File: config.mk
export PLATFORM = asap7
export DESIGN_NAME = alu_op_sequencer
export DESIGN_NICKNAME = d
export VERILOG_FILES = /design/src/rtl/alu_op_sequencer.sv
export SDC_FILE = /design/constraint.sdc
export NUM_CORES = 1
export LEC_CHECK = 0
export BUFFER_PORTS_ARGS = -buffer_cell BUFx2_ASAP7_75t_R
export CORE_MARGIN = 0.75
export CORE_UTILIZATION = 40
export CORNER = TC
export DETAILED_ROUTE_END_ITERATION = 8
export HOLD_SLACK_MARGIN = 10.0
export PLACE_DENSITY_LB_ADDON = 0.12
export SYNTH_ARGS = -nofsm -noshare
export SYNTH_HDL_FRONTEND = slang
export SYNTH_SLANG_ARGS = --single-unit
export TNS_END_PERCENT = 100
File: constraint.sdc
# times in ps, capacitances in fF
create_clock -name CLK -period 525 [get_ports CLK]
set_clock_uncertainty 20 [all_clocks]
set_input_delay 78.75 -clock CLK [delete_from_list [all_inputs] [get_ports CLK]]
set_output_delay 78.75 -clock CLK [all_outputs]
set_load 10 [all_outputs]
File: src/rtl/alu_op_sequencer.sv
// -----------------------------------------------------------------------------
// alu_op_sequencer
//
// Command-side initiator for the four signed 16-bit ALU execution units
// (arith, logic, compare, shift). A single operation request is accepted over
// a valid/ready handshake. The 4-bit opcode is decoded into a one-hot unit
// enable and a 2-bit sub-function. The operands are presented to the units,
// the selected unit's registered result/flag is captured one cycle later, and
// the result is returned on a valid/ready response port.
//
// Sequence per command (rsp_ready held high):
//   edge N   : command accepted, enable for the selected unit rises
//   edge N+1 : enable drops, unit registers its result
//   edge N+2 : result/flag captured, rsp_valid rises
//   edge N+3 : response taken, cmd_ready rises again
//
// Ports
//   CLK, rst                       clock (rising edge), async reset (active low)
//   cmd_valid/cmd_ready            request handshake
//   cmd_op[3:2]                    unit: 00 arith, 01 logic, 10 cmp, 11 shift
//   cmd_op[1:0]                    sub-function forwarded on ALU_FUN
//   cmd_a, cmd_b                   operands
//   A, B, ALU_FUN                  operands/sub-function to the units
//   Arith/Logic/CMP/Shift_Enable   one-hot unit enables, high in ISSUE only
//   *_OUT, *_Flag                  registered unit results and flags
//   rsp_valid/rsp_ready            response handshake
//   rsp_data                       captured result, zero-extended for non-arith
//   rsp_unit                       unit that produced rsp_data
//   rsp_err                        selected unit flag was low at capture
// -----------------------------------------------------------------------------
module alu_op_sequencer #(
    parameter int IN_DATA_WIDTH   = 16,
    parameter int ARITH_OUT_WIDTH = 32,
    parameter int LOGIC_OUT_WIDTH = 16,
    parameter int CMP_OUT_WIDTH   = 16,
    parameter int SHIFT_OUT_WIDTH = 16
) (
    input  logic                       CLK,
    input  logic                       rst,

    input  logic                       cmd_valid,
    output logic                       cmd_ready,
    input  logic [3:0]                 cmd_op,
    input  logic [IN_DATA_WIDTH-1:0]   cmd_a,
    input  logic [IN_DATA_WIDTH-1:0]   cmd_b,

    output logic [IN_DATA_WIDTH-1:0]   A,
    output logic [IN_DATA_WIDTH-1:0]   B,
    output logic [1:0]                 ALU_FUN,
    output logic                       Arith_Enable,
    output logic                       Logic_Enable,
    output logic                       CMP_Enable,
    output logic                       Shift_Enable,

    input  logic [ARITH_OUT_WIDTH-1:0] Arith_OUT,
    input  logic [LOGIC_OUT_WIDTH-1:0] Logic_OUT,
    input  logic [CMP_OUT_WIDTH-1:0]   CMP_OUT,
    input  logic [SHIFT_OUT_WIDTH-1:0] SHIFT_OUT,
    input  logic                       Arith_Flag,
    input  logic                       Logic_Flag,
    input  logic                       CMP_Flag,
    input  logic                       SHIFT_Flag,

    output logic                       rsp_valid,
    input  logic                       rsp_ready,
    output logic [ARITH_OUT_WIDTH-1:0] rsp_data,
    output logic [1:0]                 rsp_unit,
    output logic                       rsp_err
);

    typedef enum logic [1:0] {
        S_IDLE  = 2'd0,
        S_ISSUE = 2'd1,
        S_WAIT  = 2'd2,
        S_RESP  = 2'd3
    } state_t;

    localparam logic [1:0] UNIT_ARITH = 2'd0;
    localparam logic [1:0] UNIT_LOGIC = 2'd1;
    localparam logic [1:0] UNIT_CMP   = 2'd2;
    localparam logic [1:0] UNIT_SHIFT = 2'd3;

    state_t                     r_state;
    logic [IN_DATA_WIDTH-1:0]   r_a;
    logic [IN_DATA_WIDTH-1:0]   r_b;
    logic [1:0]                 r_fun;
    logic [1:0]                 r_unit;
    logic [3:0]                 r_en;        // bit index = unit code
    logic                       r_rsp_valid;
    logic [ARITH_OUT_WIDTH-1:0] r_rsp_data;
    logic [1:0]                 r_rsp_unit;
    logic                       r_rsp_err;

    logic [ARITH_OUT_WIDTH-1:0] w_sel_data;
    logic                       w_sel_flag;

    // Result/flag of the unit named by the latched command. Narrow unit
    // results are zero-extended into the response width.
    // NOTE: every output of a combinational block gets a default assignment
    // first, so no path through the case leaves it unassigned (no latch).
    always_comb begin
        w_sel_data = '0;
        w_sel_flag = 1'b0;
        case (r_unit)
            UNIT_ARITH: begin
                w_sel_data = Arith_OUT;
                w_sel_flag = Arith_Flag;
            end
            UNIT_LOGIC: begin
                w_sel_data = ARITH_OUT_WIDTH'(Logic_OUT);
                w_sel_flag = Logic_Flag;
            end
            UNIT_CMP: begin
                w_sel_data = ARITH_OUT_WIDTH'(CMP_OUT);
                w_sel_flag = CMP_Flag;
            end
            UNIT_SHIFT: begin
                w_sel_data = ARITH_OUT_WIDTH'(SHIFT_OUT);
                w_sel_flag = SHIFT_Flag;
            end
            default: begin
                w_sel_data = '0;
                w_sel_flag = 1'b0;
            end
        endcase
    end

    // NOTE: state and all registered outputs use non-blocking assignments so
    // every register samples pre-edge values regardless of statement order.
    always_ff @(posedge CLK or negedge rst) begin
        if (!rst) begin
            r_state     <= S_IDLE;
            r_a         <= '0;
            r_b         <= '0;
            r_fun       <= '0;
            r_unit      <= '0;
            r_en        <= '0;
            r_rsp_valid <= 1'b0;
            r_rsp_data  <= '0;
            r_rsp_unit  <= '0;
            r_rsp_err   <= 1'b0;
        end else begin
            // Enables are a single-cycle pulse: only the accept edge sets one.
            r_en <= '0;

            case (r_state)
                S_IDLE: begin
                    if (cmd_valid) begin
                        r_a     <= cmd_a;
                        r_b     <= cmd_b;
                        r_fun   <= cmd_op[1:0];
                        r_unit  <= cmd_op[3:2];
                        r_en    <= 4'b0001 << cmd_op[3:2];
                        r_state <= S_ISSUE;
                    end
                end

                S_ISSUE: begin
                    r_state <= S_WAIT;
                end

                // The unit registered its result at the end of ISSUE, so it
                // is visible on *_OUT/*_Flag throughout WAIT.
                S_WAIT: begin
                    r_rsp_data  <= w_sel_data;
                    r_rsp_unit  <= r_unit;
                    r_rsp_err   <= ~w_sel_flag;
                    r_rsp_valid <= 1'b1;
                    r_state     <= S_RESP;
                end

                S_RESP: begin
                    if (rsp_ready) begin
                        r_rsp_valid <= 1'b0;
                        r_state     <= S_IDLE;
                    end
                end

                default: begin
                    r_state <= S_IDLE;
                end
            endcase
        end
    end

    // cmd_ready is a pure decode of the state register; commands presented in
    // any other state are simply not sampled.
    assign cmd_ready    = (r_state == S_IDLE);

    assign A            = r_a;
    assign B            = r_b;
    assign ALU_FUN      = r_fun;
    assign Arith_Enable = r_en[UNIT_ARITH];
    assign Logic_Enable = r_en[UNIT_LOGIC];
    assign CMP_Enable   = r_en[UNIT_CMP];
    assign Shift_Enable = r_en[UNIT_SHIFT];

    assign rsp_valid    = r_rsp_valid;
    assign rsp_data     = r_rsp_data;
    assign rsp_unit     = r_rsp_unit;
    assign rsp_err      = r_rsp_err;

endmodule

==> flow_summary.json, run 1 <==
{
  "status": "finished clean",
  "avgRoutedWirePerCell_um": 1.70,
  "post_synth.cell_area_avg_um2": 0.160,
  "drt_first_pass_iters": 3,
  "tightest_slew_ps": 288,
  "gr-usage-m3_pct": 15.1,
  "grt.m4_usage_pct": 4.20,
  "timing_hold_violations_final": 0,
  "areaGrowthSynthToFinish_pct": 32.9,
  "synth.area.top_cells": "DFFASRHQNx1_ASAP7_75t_R 46%, AO211x2_ASAP7_75t_R 12%, AND2x2_ASAP7_75t_R 9.3%, AO31x2_ASAP7_75t_R 5.9%, INVx1_ASAP7_75t_R 5.5%",
  "power.density_cell_area_mw_per_mm2": 14200,
  "rr_worst_depth": 4,
  "synth_top_area_share_pct": 46.4,
  "wl_m4_um": 154,
  "drt_iter0_drc": 41,
  "row_count": 46,
  "postRouteWirelength_um": 1320,
  "regToRegStartpoint": "r_unit[0]$_DFFE_PN0P_",
  "critical_path_buf_inv_count": 2,
  "die-width_um": 14.1,
  "worstPathMaxFanout": 22,
  "path_cells": "BUFx3 > AND2x2 > BUFx2",
  "setup_viol_count_final": 0,
  "critical_path_class": "reg -> out",
  "io_pins": 199,
  "clock_tree.htree_level_count": 3,
  "hpwl_detailed_um": 996,
  "remaining_drc_errors": 0,
  "maxSlewHeadroom_pct": 10.1,
  "placedInstanceArea_um2": 81.6,
  "tns_ps": 0,
  "seq_area_frac_synth_pct": 46.4,
  "cts.root.buffer_cell": "BUFx4_ASAP7_75t_R",
  "endpoint_kind": "primary output",
  "cp_slowest_cell": "DFFASRHQNx1_ASAP7_75t_R",
  "synthesis.area_um2": 63.7,
  "timing_max_transition_violations_final": 0,
  "place.gp.congestion": 0.565,
  "hold_path_class": "in -> reg",
  "port_buffers": 198,
  "m2_track_demand_over_resource_in_global_routing_pct": 18.0,
  "insertion_delay_ps": 62,
  "clk_pin_slew_worst_paths_ps": 23,
  "n_antenna_cell": 0,
  "m2Wirelength_um": 510,
  "max_cap_viol_count": 0,
  "cpLargestDelayFamily": "buffers and inverters",
  "dr_wl_m3_um": 568,
  "grt_usage_pct": 8.28,
  "ys.warnings.count": 1,
  "vdd_ir_drop_max_mv": 3.09,
  "wp_depth": 3,
  "tritoncts": "built",
  "most_frequently_used_flop_master_after_synthesis": "DFFASRHQNx1_ASAP7_75t_R",
  "ant_nets": 0,
  "final_area_um2": 84.7,
  "grt_max_degree": 79,
  "routed_via_density": 5.82,
  "top_usage_layer": "M2",
  "clock.fmax_ghz": 2.78,
  "critical_path_required_ps": 426,
  "die_height_um": 14.1,
  "synthTopCellsByCount": "80 x INVx1_ASAP7_75t_R, 78 x DFFASRHQNx1_ASAP7_75t_R, 68 x AND2x2_ASAP7_75t_R, 34 x AO21x2_ASAP7_75t_R, 32 x AO211x2_ASAP7_75t_R",
  "synth-seq-cells": 78,
  "synth_async_sr_flop_share_pct": 100,
  "grt_setup_unrepaired": "no",
  "startpoint": "r_state[1]$_DFFE_PN0P_",
  "min_from": "cmd_op[3]",
  "syn-instance-count": 398,
  "die-area_um2": 199,
  "static-leakage-power_nw": 57.7,
  "cp-start-kind": "flop",
  "critical-path-max-stage-delay_ps": 75,
  "clock_path_buffers": 2,
  "cts_setup_buffers": 0,
  "hold-path-cell-count": 2,
  "overflow": 0,
  "numCtsBuffers": 9,
  "floorplan.initialDensity_pct": 40.8,
  "synth_cell_type_count": 30,
  "via_count_of_the_first_global_routing_pass": 4535,
  "core_area_um2": 156,
  "cts_sinks": 78,
  "layout-drive-gt1-share_pct": 62.1,
  "vias": 4508,
  "synth.most_common_cell": "INVx1_ASAP7_75t_R",
  "nNetsFinal": 802,
  "yosysTopAreaCell": "DFFASRHQNx1_ASAP7_75t_R",
  "grt_pass1_wl_um": 2090,
  "layout_min_cycle_time_ps": 359,
  "fraction_of_the_cycle_the_final_worst_path_needs_pct": 68.4,
  "cp.arrival_ps": 261
}
power breakdown:
part	switching [mW]	total, mW	internal [mW]	leakage (nW)
logic	0.503	0.772	0.269	42.7
registers	0.0347	0.316	0.282	12.9
clock network	0.0584	0.115	0.0568	2.17
placed cells by master, fill, tap and decap left out, types with 2 or more instances in the layout:
cell type	count
BUFx2_ASAP7_75t_R	217
INVx1_ASAP7_75t_R	80
DFFASRHQNx1_ASAP7_75t_R	78
TIEHIx1_ASAP7_75t_R	78
AND2x2_ASAP7_75t_R	68
AO21x2_ASAP7_75t_R	34
AO211x2_ASAP7_75t_R	32
OA21x2_ASAP7_75t_R	20
AO31x2_ASAP7_75t_R	16
AO22x2_ASAP7_75t_R	10
BUFx4_ASAP7_75t_R	9
AO22x1_ASAP7_75t_R	6
NAND2x1_ASAP7_75t_R	5
AND3x1_ASAP7_75t_R	4
OR3x1_ASAP7_75t_R	3
AO21x1_ASAP7_75t_R	3
BUFx3_ASAP7_75t_R	3
INVx3_ASAP7_75t_R	2
INVx4_ASAP7_75t_R	2
OA211x2_ASAP7_75t_R	2
BUFx8_ASAP7_75t_R	2
flip-flops by register name, summed over array words and instances, names as in the netlist:
signal	flops
r_state	2
rsp_data	32
ALU_FUN	2
A	16
rsp_err	1
r_en	4
r_unit	2
B	16
rsp_valid	1
rsp_unit	2
worst paths after layout:
kind	end	slack, ps
worst max-delay path	cmd_ready	166
worst min-delay path	r_en[2]$_DFF_PN0_	16
worst max register to register	rsp_data[13]$_DFFE_PN0P_	212
worst min register to register	rsp_valid$_DFFE_PN0P_	50
max in group asynchronous	A[12]$_DFFE_PN0P_	364
min in group asynchronous	A[1]$_DFFE_PN0P_	33
stage by stage:
step	setup slack, ps	cells	total power [mW]	util [%]	hold slack, ps
after floorplan	256	475	0.987	-	37.6
after global placement	214	742	1.09	52.2	48.1
after detailed placement	211	742	1.10	52.2	50.2
after CTS	164	764	1.21	53.7	10.1
after global routing	154	775	1.25	54.2	12.4
final	166	775	1.20	54.2	15.7
worst reg2reg max path: stages, from the launching register on:
cell and delay (ps):
DFFASRHQNx1_ASAP7_75t_R 58, BUFx3_ASAP7_75t_R 44, INVx2_ASAP7_75t_R 91, AO211x2_ASAP7_75t_R 61, AO31x2_ASAP7_75t_R 22
cell type report:
class | instances | area, µm²
fill | 849 | 71.6
clock inverter | 2 | 0.160
inverter | 83 | 3.72
tie | 78 | 3.41
sequential | 78 | 29.6
tap | 92 | 2.68
clock buffer | 14 | 1.62
multi-input combinational | 210 | 27.6
timing repair buffer | 218 | 15.9
per-layer routing:
layer	vias to the layer above	share of wire, %
M1	1771	-
M2	2356	39
M3	287	43
M4	94	12
M5	0	6.2
M6	0	0
M7	-	0
repair_timing:
| item | in CTS | in global routing |
|---|---|---|
| hold buffers | 6 | 11 |
| gates resized for setup | 0 | 0 |
| hold endpoints to repair | 6 | 11 |
kinds of logic after synthesis:
logic type,count (synthesis),share of synthesized area (%)
other,1,0.0686
DFF,78,46.4
AOI/OAI and AO/OA,125,31.1
buffers and inverters,109,10.3
and+or+nand+nor,85,12.2
Power figures use the tool's default switching activity.
==> run 2, diff against run 1 <==
- clock period: 525 -> 358 ps (I/O delays scaled with it)
==> run 2 against run 1 <==
  * Design area grew 8.4%
  * Non-clock buffer count rose by 96
  * Hold slack got worse by 2.4 ps
==> flow_summary.json, run 2 (synthesis results as in run 1) <==
{
  "io_pins": 199,
  "critical_path.reg2reg.endpoint": "rsp_data[11]$_DFFE_PN0P_",
  "worstPathMaxFanout": 9,
  "tns_ps": 0,
  "area.sequential_um2": 29.6,
  "max_cap_viol_count": 0,
  "timing.final.ws_setup_ps": 47.1,
  "final_area_um2": 91.8,
  "grt_pass1_wl_um": 2200,
  "die-width_um": 14.1,
  "numCtsBuffers": 9,
  "routed_via_density": 5.64,
  "place.gp.congestion": 0.563,
  "layout_commonest_cell": "BUFx2_ASAP7_75t_R",
  "clock.fmax_ghz": 3.22,
  "critical_path_capture_point": "cmd_ready",
  "postRouteWirelength_um": 1390,
  "clk_pin_slew_worst_paths_ps": 24,
  "row_count": 46,
  "rr_worst_depth": 5,
  "floorplan.initialDensity_pct": 40.8,
  "ant_nets": 0,
  "clock_path_buffers": 2,
  "cp.arrival_ps": 237,
  "port_buffers": 198,
  "static-leakage-power_nw": 64.7,
  "n_antenna_cell": 0,
  "cp_slowest_cell": "DFFASRHQNx1_ASAP7_75t_R",
  "setup_viol_count_final": 0,
  "core_area_um2": 156,
  "grt_setup_unrepaired": "no",
  "areaGrowthSynthToFinish_pct": 44.0,
  "timing_max_transition_violations_final": 0,
  "hold_path_class": "in -> reg",
  "critical_path_class": "reg -> out",
  "die_height_um": 14.1,
  "largest_reg_flops": 32,
  "r2r_slack_ps": 72,
  "regToRegStartpoint": "r_unit[0]$_DFFE_PN0P_",
  "overflow": 0,
  "mostFrequentLayoutCells": "309 x BUFx2_ASAP7_75t_R, 80 x INVx1_ASAP7_75t_R, 78 x DFFASRHQNx1_ASAP7_75t_R, 78 x TIEHIx1_ASAP7_75t_R, 68 x AND2x2_ASAP7_75t_R",
  "filler_instances": 802,
  "avgRoutedWirePerCell_um": 1.59,
  "hpwl_detailed_um": 1000,
  "dpl_ws_ps": 83.9,
  "endpoint_kind": "primary output",
  "cts_sinks": 78,
  "layout_min_cycle_time_ps": 311,
  "multiInputGateArea_um2": 27.6,
  "drt_iter0_drc": 76,
  "grt_max_degree": 79,
  "clock_tree.htree_level_count": 3,
  "cts.root.buffer_cell": "BUFx4_ASAP7_75t_R",
  "status": "finished clean",
  "tritoncts": "built",
  "cp-start-kind": "flop",
  "grt_usage_pct": 8.62,
  "path_cells": "AND2x2 > BUFx2",
  "insertion_delay_ps": 62,
  "tightest_slew_ps": 159,
  "vias": 4912,
  "nNetsFinal": 898,
  "maxSlewHeadroom_pct": 50.4,
  "critical_path_required_ps": 284,
  "power.density_cell_area_mw_per_mm2": 19800,
  "via_count_of_the_first_global_routing_pass": 4938,
  "critical-path-max-stage-delay_ps": 96,
  "fraction_of_the_cycle_the_final_worst_path_needs_pct": 86.9,
  "placedInstanceArea_um2": 82.1,
  "die-area_um2": 199,
  "post_cts.resized_instances": 0,
  "drt_first_pass_iters": 2,
  "startpoint": "r_state[0]$_DFFE_PN0P_",
  "worst_hold_slack_ps": 13.3,
  "layout-drive-gt1-share_pct": 66.8,
  "remaining_drc_errors": 0,
  "timing_hold_violations_final": 0,
  "vdd_ir_drop_max_mv": 4.46
}
-- run 2: cell types whose count changed in the layout (fill, tap and decap cells not counted), sizes merged --
cell,before,now
BUF,232,328
-- run 2: stage by stage --
step	power, mW	std cells	utilization [%]
6_report	1.81	871	58.7
4_1_cts	1.81	855	58.0
3_5_place_dp	1.61	746	52.5
5_1_grt	1.88	871	58.7
2_1_floorplan	1.45	475	-
3_3_place_gp	1.61	746	52.5
-- run 2: cell type report --
class                           count  share of cell area [%]
Clock buffer                       14                    1.76
Clock inverter                      2                   0.175
Inverter                           83                    4.05
Multi-Input combinational cell    210                    30.0
Sequential cell                    78                    32.2
Tap cell                           92                    2.92
Tie cell                           78                    3.72
Timing Repair Buffer              314                    25.1
-- run 2: per-layer routing --
metal / up-vias / routed length, µm / GRT usage (%)
M5: 0 / 76 / 3.53
M7: - / 0 / 0
M2: 2540 / 520 / 18.4
M1: 1963 / - / -
M6: 0 / 0 / 0
M3: 310 / 640 / 16.9
M4: 99 / 149 / 3.66
-- run 2: worst max-delay path, delay by kind of cell, from the launching register on --
family,cells,cell delay [ps]
buf+inv,1,39
flops,1,96
simple gates,1,38
-- run 2: timing repair --
| item | CTS | global route |
|---|---|---|
| setup buffers | 0 | 0 |
| hold buffers | 93 | 16 |
| hold endpoints to repair | 147 | 18 |
-- run 2: worst min-delay path by stage --
| stage | start | endpoint | slack [ps] | depth (start not counted) |
|---|---|---|---|---|
| after CTS | SHIFT_OUT[7] | rsp_data[7]$_DFFE_PN0P_ | 10 | 3 |
| final | rsp_ready | rsp_valid$_DFFE_PN0P_ | 13 | 4 |
| after floorplan | rst | ALU_FUN[0]$_DFFE_PN0P_ | 13 | 0 |
| after detailed placement | rsp_valid$_DFFE_PN0P_ | rsp_valid$_DFFE_PN0P_ | 49 | 2 |
| after global routing | rsp_ready | rsp_valid$_DFFE_PN0P_ | 11 | 4 |
| after global placement | rsp_valid$_DFFE_PN0P_ | rsp_valid$_DFFE_PN0P_ | 48 | 2 |
-- run 2: report_power, final --
group          switching, mW  internal (mW)  leakage [nW]
Clock                 0.0868         0.0833          2.17
Combinational          0.754          0.429          49.7
Sequential            0.0482          0.413          12.9
==> run 3, diff against run 2 <==
- ABC_AREA: not set -> 1
- CORE_UTILIZATION: 40 -> 50
==> run 3 against run 2 <==
  * Core utilization is 18 points higher
  * Highest routed layer unchanged
  * Combinational power grew 8%
  * Largest cell class unchanged
  * Clock-buffer cell count decreased by 4
  * Hold slack got worse by 1.1 ps
  * Global-route usage up 2.9 points
==> flow_summary.json, run 3 <==
{
  "placedInstanceArea_um2": 79.8,
  "static-leakage-power_nw": 62.2,
  "grt_usage_pct": 11.5,
  "multiInputGateArea_um2": 25.4,
  "insertion_delay_ps": 62,
  "stdcell_count": 944,
  "synthesis.area_um2": 61.5,
  "ys.warnings.count": 1,
  "port_buffers": 198,
  "largest_reg_flops": 32,
  "core_area_um2": 120,
  "ant_nets": 0,
  "areaGrowthSynthToFinish_pct": 49.4,
  "area.sequential_um2": 29.6,
  "grt_pass1_wl_um": 2430,
  "max_cap_viol_count": 0,
  "fraction_of_the_cycle_the_final_worst_path_needs_pct": 85.2,
  "mostFrequentLayoutCells": "344 x BUFx2_ASAP7_75t_R, 79 x INVx1_ASAP7_75t_R, 78 x DFFASRHQNx1_ASAP7_75t_R, 78 x TIEHIx1_ASAP7_75t_R, 73 x NOR2x1_ASAP7_75t_R",
  "synth_cell_type_count": 22,
  "synth_top_area_share_pct": 48.0,
  "seq_area_frac_synth_pct": 48.0,
  "maxSlewHeadroom_pct": 44.9,
  "critical_path_required_ps": 384,
  "r2r_slack_ps": 53,
  "nNetsFinal": 984,
  "n_antenna_cell": 0,
  "clk_pin_slew_worst_paths_ps": 27,
  "postRouteWirelength_um": 1490,
  "drt_iter0_drc": 70,
  "place.gp.congestion": 0.563,
  "floorplan.initialDensity_pct": 51.5,
  "layout_commonest_cell": "BUFx2_ASAP7_75t_R",
  "most_frequently_used_flop_master_after_synthesis": "DFFASRHQNx1_ASAP7_75t_R",
  "cts.root.buffer_cell": "BUFx4_ASAP7_75t_R",
  "vias": 5379,
  "post-layout-total-power_mw": 1.93,
  "vdd_ir_drop_max_mv": 13.3,
  "timing_hold_violations_final": 0,
  "synthTopCellsByCount": "79 x INVx1_ASAP7_75t_R, 78 x DFFASRHQNx1_ASAP7_75t_R, 73 x NOR2x1_ASAP7_75t_R, 51 x AO21x1_ASAP7_75t_R, 34 x AND3x1_ASAP7_75t_R",
  "clock.fmax_ghz": 3.28,
  "final_area_um2": 92.0,
  "dpl_ws_ps": 73.8,
  "timing_max_transition_violations_final": 0,
  "io_pins": 199,
  "die-width_um": 12.6,
  "synth-seq-cells": 78,
  "post_cts.resized_instances": 0,
  "status": "finished clean",
  "regToRegStartpoint": "r_state[0]$_DFFE_PN0P_",
  "avgRoutedWirePerCell_um": 1.57,
  "grt_max_degree": 79,
  "die-area_um2": 159,
  "grt_setup_unrepaired": "no",
  "critical_path_class": "reg -> reg",
  "row_count": 40,
  "hpwl_detailed_um": 1010,
  "critical_path.reg2reg.endpoint": "rsp_data[6]$_DFFE_PN0P_",
  "synth.most_common_cell": "INVx1_ASAP7_75t_R",
  "cts_sinks": 78,
  "numCtsBuffers": 9,
  "hold_path_class": "in -> async",
  "overflow": 0,
  "cp-start-kind": "flop",
  "post_synth.cell_area_avg_um2": 0.138,
  "synth.area.top_cells": "DFFASRHQNx1_ASAP7_75t_R 48%, NOR2x1_ASAP7_75t_R 10%, AO21x1_ASAP7_75t_R 7.2%, AOI21x1_ASAP7_75t_R 6.3%, NAND3x1_ASAP7_75t_R 5.7%",
  "cp.arrival_ps": 331,
  "via_count_of_the_first_global_routing_pass": 5417,
  "setup_viol_count_final": 0,
  "tns_ps": 0,
  "clock_path_buffers": 2,
  "remaining_drc_errors": 0,
  "die_height_um": 12.6,
  "placed_cells_incl_taps": 783,
  "drt_first_pass_iters": 3,
  "clock_tree.htree_level_count": 3,
  "layout_min_cycle_time_ps": 305,
  "endpoint_kind": "flop",
  "syn-instance-count": 445,
  "rr_worst_depth": 6,
  "timing.final.ws_setup_ps": 53.0,
  "tightest_slew_ps": 176,
  "routed_via_density": 5.70,
  "filler_instances": 631,
  "layout-drive-gt1-share_pct": 44.1,
  "worstPathMaxFanout": 33,
  "tritoncts": "built",
  "power.density_cell_area_mw_per_mm2": 21000,
  "synth_async_sr_flop_share_pct": 100,
  "yosysTopAreaCell": "DFFASRHQNx1_ASAP7_75t_R"
}
## run 3: cell count changes after synthesis, sizes merged, moves of 16 or more
| cell | delta |
|---|---|
| NAND2 | +28 |
| OA21 | -18 |
| NAND3 | +21 |
| AND2 | -66 |
| AO211 | -32 |
| AOI21 | +32 |
| AO22 | -16 |
| AO21 | +19 |
| AO31 | -16 |
| NOR2 | +73 |
| AND3 | +29 |
## run 3: layout make-up
cell class,count,share of cell area (%)
clock inverters,5,0.460
flip-flops and latches,78,32.2
repair buffers,353,28.3
inverters,82,4.00
clock buffers,10,1.19
tie cells,78,3.71
well taps,80,2.54
multi-input cells,258,27.6
## run 3: metal layers
metal,vias up,share of wire (%),global-route usage (%),wire [µm]
M4,116,11,3.77,159
M6,0,0,0,0
M5,0,5.5,4.31,82
M2,2751,35,25.0,513
M1,2129,-,-,-
M3,383,49,23.5,730
M7,-,0,0,0
## run 3: repair_timing
item                      CTS  global route
hold buffers              146             0
setup buffers               0             0
hold endpoints to repair  153             0
## run 3: how the worst max path moves through the flow
stage | startpoint | endpoint | slack (ps) | depth (start not counted)
after global placement | r_state[0]$_DFFE_PN0P_ | rsp_data[4]$_DFFE_PN0P_ | 80 | 5
after global routing | r_state[0]$_DFFE_PN0P_ | rsp_data[2]$_DFFE_PN0P_ | 39 | 6
after CTS | r_state[0]$_DFFE_PN0P_ | rsp_data[7]$_DFFE_PN0P_ | 61 | 6
final | r_state[0]$_DFFE_PN0P_ | rsp_data[6]$_DFFE_PN0P_ | 53 | 6
after floorplan | r_state[0]$_DFFE_PN0P_ | rsp_data[13]$_DFFE_PN0P_ | 118 | 6
after detailed placement | r_state[0]$_DFFE_PN0P_ | rsp_data[7]$_DFFE_PN0P_ | 74 | 5
## run 3: metrics by stage
stage,hold slack (ps),utilization (%)
after global routing,11.2,76.9
final,12.2,76.9
after detailed placement,49.3,66.7
after global placement,48.7,66.7
after floorplan,12.5,-
after CTS,11.8,76.9
## run 3: report_power, final
part	internal [mW]	leakage (nW)	switching, mW
combinational	0.405	47.1	0.868
sequential	0.429	13.3	0.0759
clock	0.0613	1.80	0.0922
total	0.896	62.2	1.04
## run 3: cell families after synthesis
| kind of cell | Yosys count | share of synthesized area (%) |
|---|---|---|
| other | 1 | 0.0711 |
| AO/OA/AOI/OAI | 93 | 15.0 |
| flip-flops | 78 | 48.0 |
| AND/OR/NAND/NOR | 165 | 26.2 |
| buffers and inverters | 108 | 10.6 |
## run 3: critical path, cell delays in order, from the launching register on
cell                     delay [ps]
DFFASRHQNx1_ASAP7_75t_R          80
INVx2_ASAP7_75t_R                19
NOR2x1_ASAP7_75t_R               17
INVx2_ASAP7_75t_R                71
AOI21x1_ASAP7_75t_R              32
AOI21x1_ASAP7_75t_R              15
BUFx2_ASAP7_75t_R                20
